==> config.mk <==
export PLATFORM = ihp-sg13g2
export DESIGN_NAME = college_grade_bank
export DESIGN_NICKNAME = d
export VERILOG_FILES = /design/src/rtl/college_grade_bank.sv
export SDC_FILE = /design/constraint.sdc
export NUM_CORES = 1
export LEC_CHECK = 0
export ABC_AREA = 0
export BUFFER_PORTS_ARGS = -buffer_cell sg13g2_buf_2
export CORE_MARGIN = 24
export CORE_UTILIZATION = 53
export CTS_CLUSTER_SIZE = 7
export DETAILED_ROUTE_END_ITERATION = 12
export PLACE_DENSITY = 0.8
export SLEW_MARGIN = 10
export SYNTH_ARGS = -nofsm -noshare
export SYNTH_HDL_FRONTEND = slang
export SYNTH_SLANG_ARGS = --single-unit
==> constraint.sdc <==
create_clock -name clk -period 1.4 [get_ports clk]
set_clock_uncertainty 0.05 [all_clocks]
set_input_delay 0.14 -clock clk [delete_from_list [all_inputs] [get_ports clk]]
set_output_delay 0.14 -clock clk [all_outputs]
set_load 0.1 [all_outputs]
==> src/rtl/college_grade_bank.sv <==
// Grade bank: teacher/principal write ports with channel permissions and a
// sticky finalise lock, plus a single-entry student read port.
module college_grade_bank #(
    parameter int NUM_CH = 3,
    parameter int WIDTH = 8,
    parameter logic [NUM_CH-1:0] P_MASK = 3'b100,
    localparam int CHW = (NUM_CH > 2) ? $clog2(NUM_CH) : 1
) (
    input  logic             clk,
    input  logic             rst,
    input  logic             t_wr_en,
    input  logic [CHW-1:0]   t_wr_ch,
    input  logic [WIDTH-1:0] t_wr_data,
    input  logic             p_wr_en,
    input  logic [CHW-1:0]   p_wr_ch,
    input  logic [WIDTH-1:0] p_wr_data,
    input  logic             p_lock,
    input  logic             s_rd_req,
    input  logic [CHW-1:0]   s_rd_ch,
    input  logic             s_rd_ready,
    output logic             s_rd_valid,
    output logic [WIDTH-1:0] s_rd_data,
    output logic             s_rd_ovr,
    output logic             locked,
    output logic             wr_err
);

    typedef enum logic { OPEN, LOCKED } bank_state_t;
    typedef enum logic { IDLE, PRESENT } rd_state_t;

    bank_state_t bank_state, bank_next;
    rd_state_t   rd_state, rd_next;

    logic [WIDTH-1:0] grade [NUM_CH];
    logic [NUM_CH-1:0] ovr;

    logic             t_in_range, p_permit, rd_in_range;
    logic             p_ok, t_ok, reject;
    logic [WIDTH-1:0] rd_sel_data;
    logic             rd_sel_ovr;
    logic [WIDTH-1:0] rd_data_q;
    logic             rd_ovr_q;

    // Channel decode by iteration keeps out-of-range indices from ever
    // addressing the register file or the permission mask.
    always_comb begin
        t_in_range  = 1'b0;
        p_permit    = 1'b0;
        rd_in_range = 1'b0;
        rd_sel_data = '0;
        rd_sel_ovr  = 1'b0;
        for (int i = 0; i < NUM_CH; i++) begin
            if (t_wr_ch == CHW'(i)) t_in_range = 1'b1;
            if (p_wr_ch == CHW'(i)) p_permit = P_MASK[i];
            if (s_rd_ch == CHW'(i)) begin
                rd_in_range = 1'b1;
                rd_sel_data = grade[i];
                rd_sel_ovr  = ovr[i];
            end
        end
    end

    always_comb begin
        p_ok   = p_wr_en && p_permit;
        t_ok   = t_wr_en && (bank_state == OPEN) && t_in_range &&
                 !(p_ok && (p_wr_ch == t_wr_ch));
        reject = (t_wr_en && !t_ok) || (p_wr_en && !p_ok);
    end

    always_comb begin
        bank_next = bank_state;
        if (p_lock) bank_next = LOCKED;
    end

    always_ff @(posedge clk or posedge rst) begin
        if (rst) bank_state <= OPEN;
        else     bank_state <= bank_next;
    end

    assign locked = (bank_state == LOCKED);

    always_ff @(posedge clk or posedge rst) begin
        if (rst) begin
            for (int i = 0; i < NUM_CH; i++) grade[i] <= '0;
            ovr    <= '0;
            wr_err <= 1'b0;
        end else begin
            for (int i = 0; i < NUM_CH; i++) begin
                if (p_ok && (p_wr_ch == CHW'(i))) begin
                    grade[i] <= p_wr_data;
                    ovr[i]   <= 1'b1;
                end else if (t_ok && (t_wr_ch == CHW'(i))) begin
                    grade[i] <= t_wr_data;
                    ovr[i]   <= 1'b0;
                end
            end
            wr_err <= reject;
        end
    end

    // Read handshake: s_rd_valid is high in PRESENT; data and ovr hold
    // steady until the rising edge that sees s_rd_ready=1, which retires it.
    always_comb begin
        rd_next = rd_state;
        case (rd_state)
            IDLE:    if (s_rd_req && rd_in_range) rd_next = PRESENT;
            PRESENT: if (s_rd_ready) rd_next = IDLE;
            default: rd_next = IDLE;
        endcase
    end

    always_ff @(posedge clk or posedge rst) begin
        if (rst) rd_state <= IDLE;
        else     rd_state <= rd_next;
    end

    always_ff @(posedge clk or posedge rst) begin
        if (rst) begin
            rd_data_q <= '0;
            rd_ovr_q  <= 1'b0;
        end else if (rd_state == IDLE && rd_next == PRESENT) begin
            rd_data_q <= rd_sel_data;
            rd_ovr_q  <= rd_sel_ovr;
        end else if (rd_state == PRESENT && rd_next == IDLE) begin
            rd_data_q <= '0;
            rd_ovr_q  <= 1'b0;
        end
    end

    assign s_rd_valid = (rd_state == PRESENT);
    assign s_rd_data  = rd_data_q;
    assign s_rd_ovr   = rd_ovr_q;

endmodule
==> results.yml, run 1 <==
synthesis:
  syn_nets: 162
  syn_area_sq_um: 3090
  ys_ff_latch: 37
  yosysUniqueCellTypes: 18
  synth_top_area_share_pct: 58.7
  synth.largest_area_cell: "dfrbpq_1"
  synth.avg_cell_area_sq_um: 23.2
  ys_seq_area_share_pct: 58.7
  synth-main-ff-cell: "dfrbpq_1"
  yosys_warnings: 1
  synthCells: 133
  synth_area_leaders: "dfrbpq_1 59%, mux2_1 24%, a22oi_1 3.5%"
clocking:
  clk_pin_slew_worst_paths_ns: 0.04
  htreeDepth: 3
  insertion_delay_ns: 0.22
  cts_hold_buffers: 0
  post-cts-setup-buffers: 0
  clock_path_buffers: 2
  ctsResizeCount: 0
  clock_sinks: 37
  cts_tree: "built"
  cts_root_buf: "buf_4"
  cts_buffers: 9
die:
  row_count: 19
  fp.dieH_um: 124
  die-area_sq_um: 15500
  nWellTaps: 0
  coreArea_sq_um: 5450
  start_util_pct: 56.7
  die_w_um: 124
  io_pins: 41
critical_path:
  crit_buf_inv: 1
  worstPathRequired_ns: 1.45
  critical_path_class: "flip-flop to flip-flop"
  cp_max_fo: 8
  critPathMostFrequentCell: "mux2_1"
  path_delay_family: "multiplexers"
  crit_slowest_cell: "dfrbpq_1"
  crit_chain: "nor2b_2 -> nand3b_1 -> buf_1 -> mux2_1 -> mux2_1"
  max_stage_delay_ns: 0.25
  worstPathArrival_ns: 1.16
  cp-start-kind: "flip-flop"
  critPathCaptureType: "flip-flop"
routing:
  vias: 1202
  post_drt_wl_per_cell_um: 29.8
  drtIter0Drc: 53
  routed.top_layer: "Metal4"
  wl_metal4_um: 97
  firstDrtPassIters: 4
  wl_metal3_um: 2660
  routed_via_density: 6.23
  drt-total-wl_um: 5760
  ant_nets: 0
  wl_metal2_um: 3010
  drc: 0
global_route:
  grt_usage_pct: 5.26
  antenna_found_initial: 0
  grt_max_degree: 9
  grt.overflow.total: 0
  grt_pass1_wl_um: 8720
  grt_pass1_vias: 1309
power_and_ir_drop:
  p_per_area_nw_per_um2: 662
  total_power_w: 0.00240
  p_leak_nw: 139
  peakVddDrop_uv: 3050
placement:
  gp_congestion: 0.571
  dp_hpwl_um: 4560
  dpl_cell_area_sq_um: 3480
  port_buffers: 40
timing:
  hold_viol: 0
  tightest_slew_ns: 0.440
  whs_ns: 0.0297
  period_share_pct: 79.5
  fmax_mhz: 898
  fanout_violations: 0
  tns_ns: 0
  min_period_ns: 1.11
  max_slew_margin_pct: 82.5
  final_max_slew_viol_count: 0
  setup_viol: 0
  rsz0062_at_grt: "no"
finish:
  final_common_cell: "buf_2"
  drive_above_1_share_pct: 28.5
  final_cell_mix: "42 x buf_2, 40 x mux2_1, 37 x dfrbpq_1, 12 x buf_1"
  nets: 221
  area_growth_pct: 17.6
  insertedDiodeCount: 0
  postLayoutCellArea_sq_um: 3630
min_path:
  worstHoldPathType: "input port to flip-flop"
run_status:
  status: "complete, no violations"
job:
  cap_violations: 0
path summary, 6_finish.rpt:
check | cells after the start | endpoint | startpoint | slack, ns
hold / removal | 2 | s_rd_valid$_DFF_PP0_ | s_rd_ready | 0.03
hold reg to reg | 2 | s_rd_data[4]$_DFFE_PP0P_ | s_rd_data[4]$_DFFE_PP0P_ | 0.24
setup reg to reg | 5 | grade[7]$_DFFE_PP0P_ | locked$_DFFE_PP0P_ | 0.29
setup / recovery | 5 | grade[7]$_DFFE_PP0P_ | locked$_DFFE_PP0P_ | 0.29
min in group asynchronous | 2 | grade[16]$_DFFE_PP0P_ | rst | 0.19
max in group asynchronous | 4 | grade[9]$_DFFE_PP0P_ | rst | 0.72
power breakdown:
| part | internal (W) | switching (W) |
|---|---|---|
| Combinational | 0.000126 | 0.000221 |
| Sequential | 0.00155 | 0.0000369 |
| Clock | 0.000241 | 0.000228 |
through the flow:
step | util [%] | setup slack (ns) | instances
detailed placement | 63.9 | 0.257 | 181
global placement | 63.9 | 0.270 | 181
floorplan | - | 0.169 | 133
global route | 66.6 | 0.214 | 193
finish | 66.6 | 0.287 | 193
CTS | 66.6 | 0.291 | 193
final cells by class:
type | count | area (sq um)
multi-input combinational | 84 | 1160
sequential | 37 | 1810
clock inverter | 3 | 16.3
fill | 242 | 1820
timing repair buffer | 54 | 468
inverter | 6 | 38.1
clock buffer | 9 | 131
cells in the mapped netlist (all sizes together) (2+ instances only):
cell    instances
mux2           40
nand3           9
nor2b           2
o21ai          10
nand3b          2
inv             6
a22oi          10
dfrbpq         37
buf             6
nand2           6
worst register-to-register path, delay by kind of cell (launching register included):
kind	cells	stage delay (ns)
muxes	2	0.34
DFF	1	0.25
buffers and inverters	1	0.24
and+or+nand+nor	2	0.12
per-layer routing:
layer / track usage [%] / vias up
Metal1: - / 638
Metal2: 12.7 / 544
Metal3: 8.76 / 20
Metal4: 0 / 0
Metal5: 0 / -
cells by family (layout without fill, tap and decap cells):
family | after synthesis | after routing | synth area share [%]
buf+inv | 12 | 72 | 3.59
compound gates | 21 | 21 | 6.87
flops | 37 | 37 | 58.7
simple gates | 23 | 23 | 7.29
mux | 40 | 40 | 23.5
flip-flops by register name, summed over array words and instances (netlist names):
signal      count
ovr             1
wr_err          1
grade          24
s_rd_ovr        1
locked          1
s_rd_data       8
s_rd_valid      1
Note: power is estimated with default switching activity, not from simulation.
==> run 2, diff against run 1 <==
- CORE_UTILIZATION: 53 -> 48
- PLACE_DENSITY: 0.8 -> 0.77
- clock period: 1.4 -> 0.9 ns (I/O delays scaled with it)
==> results.yml, run 2 (synthesis results as in run 1) <==
run_status:
  status: "complete, no violations"
routing:
  drt-total-wl_um: 6190
  firstDrtPassIters: 4
  ant_nets: 0
  drc: 0
  post_drt_wl_per_cell_um: 28.3
  vias: 1276
  routed_via_density: 5.83
  drtIter0Drc: 86
placement:
  gp_congestion: 0.573
  dp_hpwl_um: 4860
  port_buffers: 40
  post-place-ws_ns: -0.0239
critical_path:
  r2r_slack_ns: 0.002
  cp_max_fo: 5
  cp-start-kind: "flip-flop"
  critical_path_class: "flip-flop to flip-flop"
  reg2regPathDepth: 5
  timing.rr.end: "grade[2]$_DFFE_PP0P_"
  worstPathRequired_ns: 0.94
  r2r-start: "locked$_DFFE_PP0P_"
  critPathCaptureType: "flip-flop"
  worstPathArrival_ns: 0.94
global_route:
  grt.overflow.total: 0
  grt_max_degree: 9
  grt_pass1_wl_um: 9270
  antenna_found_initial: 0
  grt_pass1_vias: 1385
  grt_usage_pct: 5.28
clocking:
  cts_buffers: 9
  cts_root_buf: "buf_4"
  clk_pin_slew_worst_paths_ns: 0.04
  clock_path_buffers: 2
  insertion_delay_ns: 0.21
  htreeDepth: 3
  clock_sinks: 37
  cts_tree: "built"
finish:
  final_cell_mix: "46 x buf_2, 40 x mux2_1, 35 x dfrbpq_1, 21 x buf_1, 13 x buf_4"
  nets: 243
  final_common_cell: "buf_2"
  top_register: "grade"
  insertedDiodeCount: 0
  largest_reg_flops: 24
  area_growth_pct: 28.5
  drive_above_1_share_pct: 32.0
power_and_ir_drop:
  peakVddDrop_uv: 13800
  p_comb_share_pct: 15.0
  power_frac_clock_pct: 21.0
  seqPwrFrac_pct: 64.1
  swShare_pct: 20.7
  p_per_area_nw_per_um2: 974
  total_power_w: 0.00386
  net-switching-power_w: 0.000799
  p_leak_nw: 161
  power.internal_w: 0.00306
timing:
  tightest_slew_ns: 0.232
  setup_viol: 0
  min_period_ns: 0.898
  setup_ws_ns: 0.00158
  fmax_mhz: 1110
  final_max_slew_viol_count: 0
  max_slew_margin_pct: 90.8
  fanout_violations: 0
  period_share_pct: 99.8
  rsz0062_at_grt: "yes"
  hold_viol: 0
die:
  start_util_pct: 50.9
  die-area_sq_um: 16400
  fp.dieH_um: 128
  io_pins: 41
  nWellTaps: 0
  row_count: 20
  die_w_um: 128
  coreArea_sq_um: 6060
min_path:
  worstHoldPathType: "input port to flip-flop"
  hold-path-cell-count: 2
  worstHoldEndpoint: "grade[6]$_DFFE_PP0P_"
  hold_start: "p_wr_data[6]"
job:
  cap_violations: 0
## run 2: cell types whose count changed in the layout (fill, tap and decap cells not counted), moves of 3 or more
cell / before / now
buf_8: 0 / 3
dlygate4sd3_1: 0 / 6
buf_2: 42 / 46
buf_4: 9 / 13
buf_1: 12 / 21
## run 2: worst max path at each step
stage | startpoint | endpoint | slack (ns) | cells after the start
after detailed placement | locked$_DFFE_PP0P_ | grade[5]$_DFFE_PP0P_ | -0.02 | 5
final | locked$_DFFE_PP0P_ | grade[2]$_DFFE_PP0P_ | 0.002 | 5
after global routing | locked$_DFFE_PP0P_ | grade[5]$_DFFE_PP0P_ | -0.07 | 5
after floorplan | locked$_DFFE_PP0P_ | grade[16]$_DFFE_PP0P_ | -0.20 | 2
after CTS | locked$_DFFE_PP0P_ | grade[5]$_DFFE_PP0P_ | -0.0009 | 5
after global placement | t_wr_en | grade[5]$_DFFE_PP0P_ | 0.001 | 6
## run 2: routing by layer
layer	global-route usage (%)	up-vias	routed length, um
Metal1	-	685	-
Metal2	13.2	575	3360
Metal3	8.45	16	2780
Metal4	0	0	53
Metal5	0	-	0
## run 2: critical path, cell delays in order, from the launching register on
cell	delay, ns
dfrbpq_2	0.20
nor2b_2	0.05
nand3b_1	0.11
buf_4	0.12
mux2_1	0.13
mux2_1	0.12
## run 2: layout make-up
class	count	area, sq um
fill	282	2100
clock inverter	3	16.3
clock buffer	13	160
timing repair buffer	76	767
sequential	37	1820
multi-input combinational	84	1160
inverter	6	41.7
## run 2: repair_timing
| item | in CTS | in global routing |
|---|---|---|
| resized for setup | 0 | 7 |
| endpoints found under the setup margin | 8 | 30 |
| hold buffers | 3 | 3 |
| hold endpoints to repair | 3 | 3 |
| pin swaps | 0 | 4 |
| setup buffers | 4 | 2 |
## run 2: power by group through the flow
stage	clock, W	combinational (W)	sequential (W)
2_1_floorplan	0	0.000214	0.00267
3_3_place_gp	0	0.000538	0.00249
3_5_place_dp	0	0.000553	0.00250
4_1_cts	0.000832	0.000563	0.00247
5_1_grt	0.000900	0.000616	0.00249
6_report	0.000810	0.000579	0.00247
## run 2: stage by stage
step / cell area (sq um) / setup TNS [ns] / util (%) / instances / hold slack [ns]
after CTS: 3880 / -0.000892 / 64.0 / 215 / 0.00482
after detailed placement: 3620 / -0.0711 / 59.8 / 192 / 0.198
after floorplan: 3110 / -2.44 / - / 133 / 0.114
final: 3960 / 0 / 65.4 / 219 / 0.0184
after global placement: 3620 / 0 / 59.8 / 192 / 0.190
after global routing: 3960 / -0.453 / 65.4 / 219 / 0.00120
==> run 3, diff against run 2 <==
- CORE_ASPECT_RATIO: not set -> 0.5
- CORE_UTILIZATION: 48 -> 35
- PLACE_DENSITY: 0.77 -> not set
==> results.yml, run 3 (synthesis results as in run 1) <==
finish:
  largest_reg_flops: 24
  final_common_cell: "buf_2"
  nets: 238
  insertedDiodeCount: 0
  final_cell_mix: "43 x buf_2, 40 x mux2_1, 35 x dfrbpq_1, 17 x buf_1, 14 x buf_4"
  layout.cells.non_filler: 214
  area_growth_pct: 27.4
  top_register: "grade"
  drive_above_1_share_pct: 31.3
critical_path:
  cp_max_fo: 8
  worstPathArrival_ns: 0.96
  max_stage_delay_ns: 0.20
  worstPathRequired_ns: 0.96
  cp-start-kind: "flip-flop"
  crit_slowest_cell: "dfrbpq_2"
  crit_chain: "nor2b_2 -> nand3b_1 -> buf_4 -> mux2_1 -> mux2_1"
  critPathCaptureType: "flip-flop"
  critPathMostFrequentCell: "mux2_1"
  critical_path_class: "flip-flop to flip-flop"
global_route:
  grt_pass1_vias: 1396
  grt_max_degree: 9
  antenna_found_initial: 0
  grt_pass1_wl_um: 9350
  grt.overflow.total: 0
  grt_usage_pct: 4.22
die:
  coreArea_sq_um: 8010
  die-area_sq_um: 20700
  row_count: 16
  die_w_um: 181
  nWellTaps: 0
  start_util_pct: 38.5
  fp.dieH_um: 114
  io_pins: 41
power_and_ir_drop:
  p_comb_share_pct: 14.9
  power_frac_clock_pct: 21.0
  seqPwrFrac_pct: 64.0
  peakVddDrop_uv: 6480
  swShare_pct: 20.7
  power.internal_w: 0.00306
  p_per_area_nw_per_um2: 983
  p_leak_nw: 281
  net-switching-power_w: 0.000799
routing:
  drtIter0Drc: 37
  firstDrtPassIters: 4
  drc: 0
  routed_via_density: 5.61
  drt-total-wl_um: 6180
  post_drt_wl_per_cell_um: 28.9
  ant_nets: 0
  vias: 1201
clocking:
  cts_buffers: 9
  clock_path_buffers: 2
  clock_sinks: 37
  cts_root_buf: "buf_4"
  htreeDepth: 3
  cts_tree: "built"
  insertion_delay_ns: 0.23
  clk_pin_slew_worst_paths_ns: 0.04
timing:
  fmax_mhz: 1110
  setup_ws_ns: -0.00432
  setup_viol: 2
  period_share_pct: 100
  tightest_slew_ns: 0.225
  hold_viol: 0
  min_period_ns: 0.904
  fanout_violations: 0
  max_slew_margin_pct: 91.0
  rsz0062_at_grt: "yes"
  final_max_slew_viol_count: 0
  whs_ns: 0.0107
  tns_ns: -0.00529
placement:
  post-place-ws_ns: -0.0208
  port_buffers: 40
  gp_congestion: 0.534
  dp.cells: 190
  dp_hpwl_um: 4770
run_status:
  violations: "setup timing"
  status: "finished with violations"
job:
  cap_violations: 0
min_path:
  worstHoldPathType: "input port to flip-flop"
run 3: cell count changes in the layout (fill, tap and decap cells not counted), sizes merged:
| cell | delta |
|---|---|
| dlygate4sd3 | +2 |
| buf | -7 |
run 3: worst paths after layout:
check,cells after the start,start,end,slack (ns)
hold reg to reg,2,s_rd_data[0]$_DFFE_PP0P_,s_rd_data[0]$_DFFE_PP0P_,0.24
setup / recovery,5,locked$_DFFE_PP0P_,grade[0]$_DFFE_PP0P_,-0.004
setup reg to reg,5,locked$_DFFE_PP0P_,grade[0]$_DFFE_PP0P_,-0.004
min in group asynchronous,2,rst,grade[14]$_DFFE_PP0P_,0.08
hold / removal,3,p_wr_en,wr_err$_DFF_PP0_,0.01
max in group asynchronous,3,rst,grade[4]$_DFFE_PP0P_,0.43
run 3: power groups by stage:
stage | clock network (W) | logic, W | registers (W)
after detailed placement | 0 | 0.000554 | 0.00250
after floorplan | 0 | 0.000214 | 0.00267
after CTS | 0.000836 | 0.000572 | 0.00247
final | 0.000813 | 0.000577 | 0.00247
after global routing | 0.000905 | 0.000619 | 0.00248
after global placement | 0 | 0.000543 | 0.00249
run 3: worst max-delay path: cells and delay by family, from the launching register on:
family / cells / cell delay, ns
buffers and inverters: 1 / 0.13
muxes: 2 / 0.25
and+or+nand+nor: 2 / 0.16
DFF: 1 / 0.20
run 3: layout make-up:
cell class	count	area [sq um]
Clock buffer	13	160
Clock inverter	3	16.3
Fill cell	449	4080
Timing Repair Buffer	71	735
Inverter	6	41.7
Sequential cell	37	1820
Multi-Input combinational cell	84	1160
run 3: per-layer routing:
metal / wire length, um / global-route usage (%) / vias to the layer above / share of wire [%]
Metal1: - / - / 669 / -
Metal2: 3160 / 9.86 / 530 / 51
Metal3: 3010 / 7.37 / 2 / 49
Metal4: 4 / 0 / 0 / 0.065
Metal5: 0 / 0 / - / 0
run 3: per-stage QoR:
stage	power (W)	instance area [sq um]	util [%]
detailed placement	0.00305	3610	45.1
floorplan	0.00288	3110	-
finish	0.00386	3930	49.1
global route	0.00401	3930	49.1
global placement	0.00304	3610	45.1
CTS	0.00388	3880	48.5
run 3: what timing repair did:
action                     in CTS  in global routing
hold endpoints to repair        6                  2
setup endpoints to repair      10                 22
setup buffers                   0                  0
hold buffers                    6                  2
resized for setup               0                  4
pin swaps                       1                  1
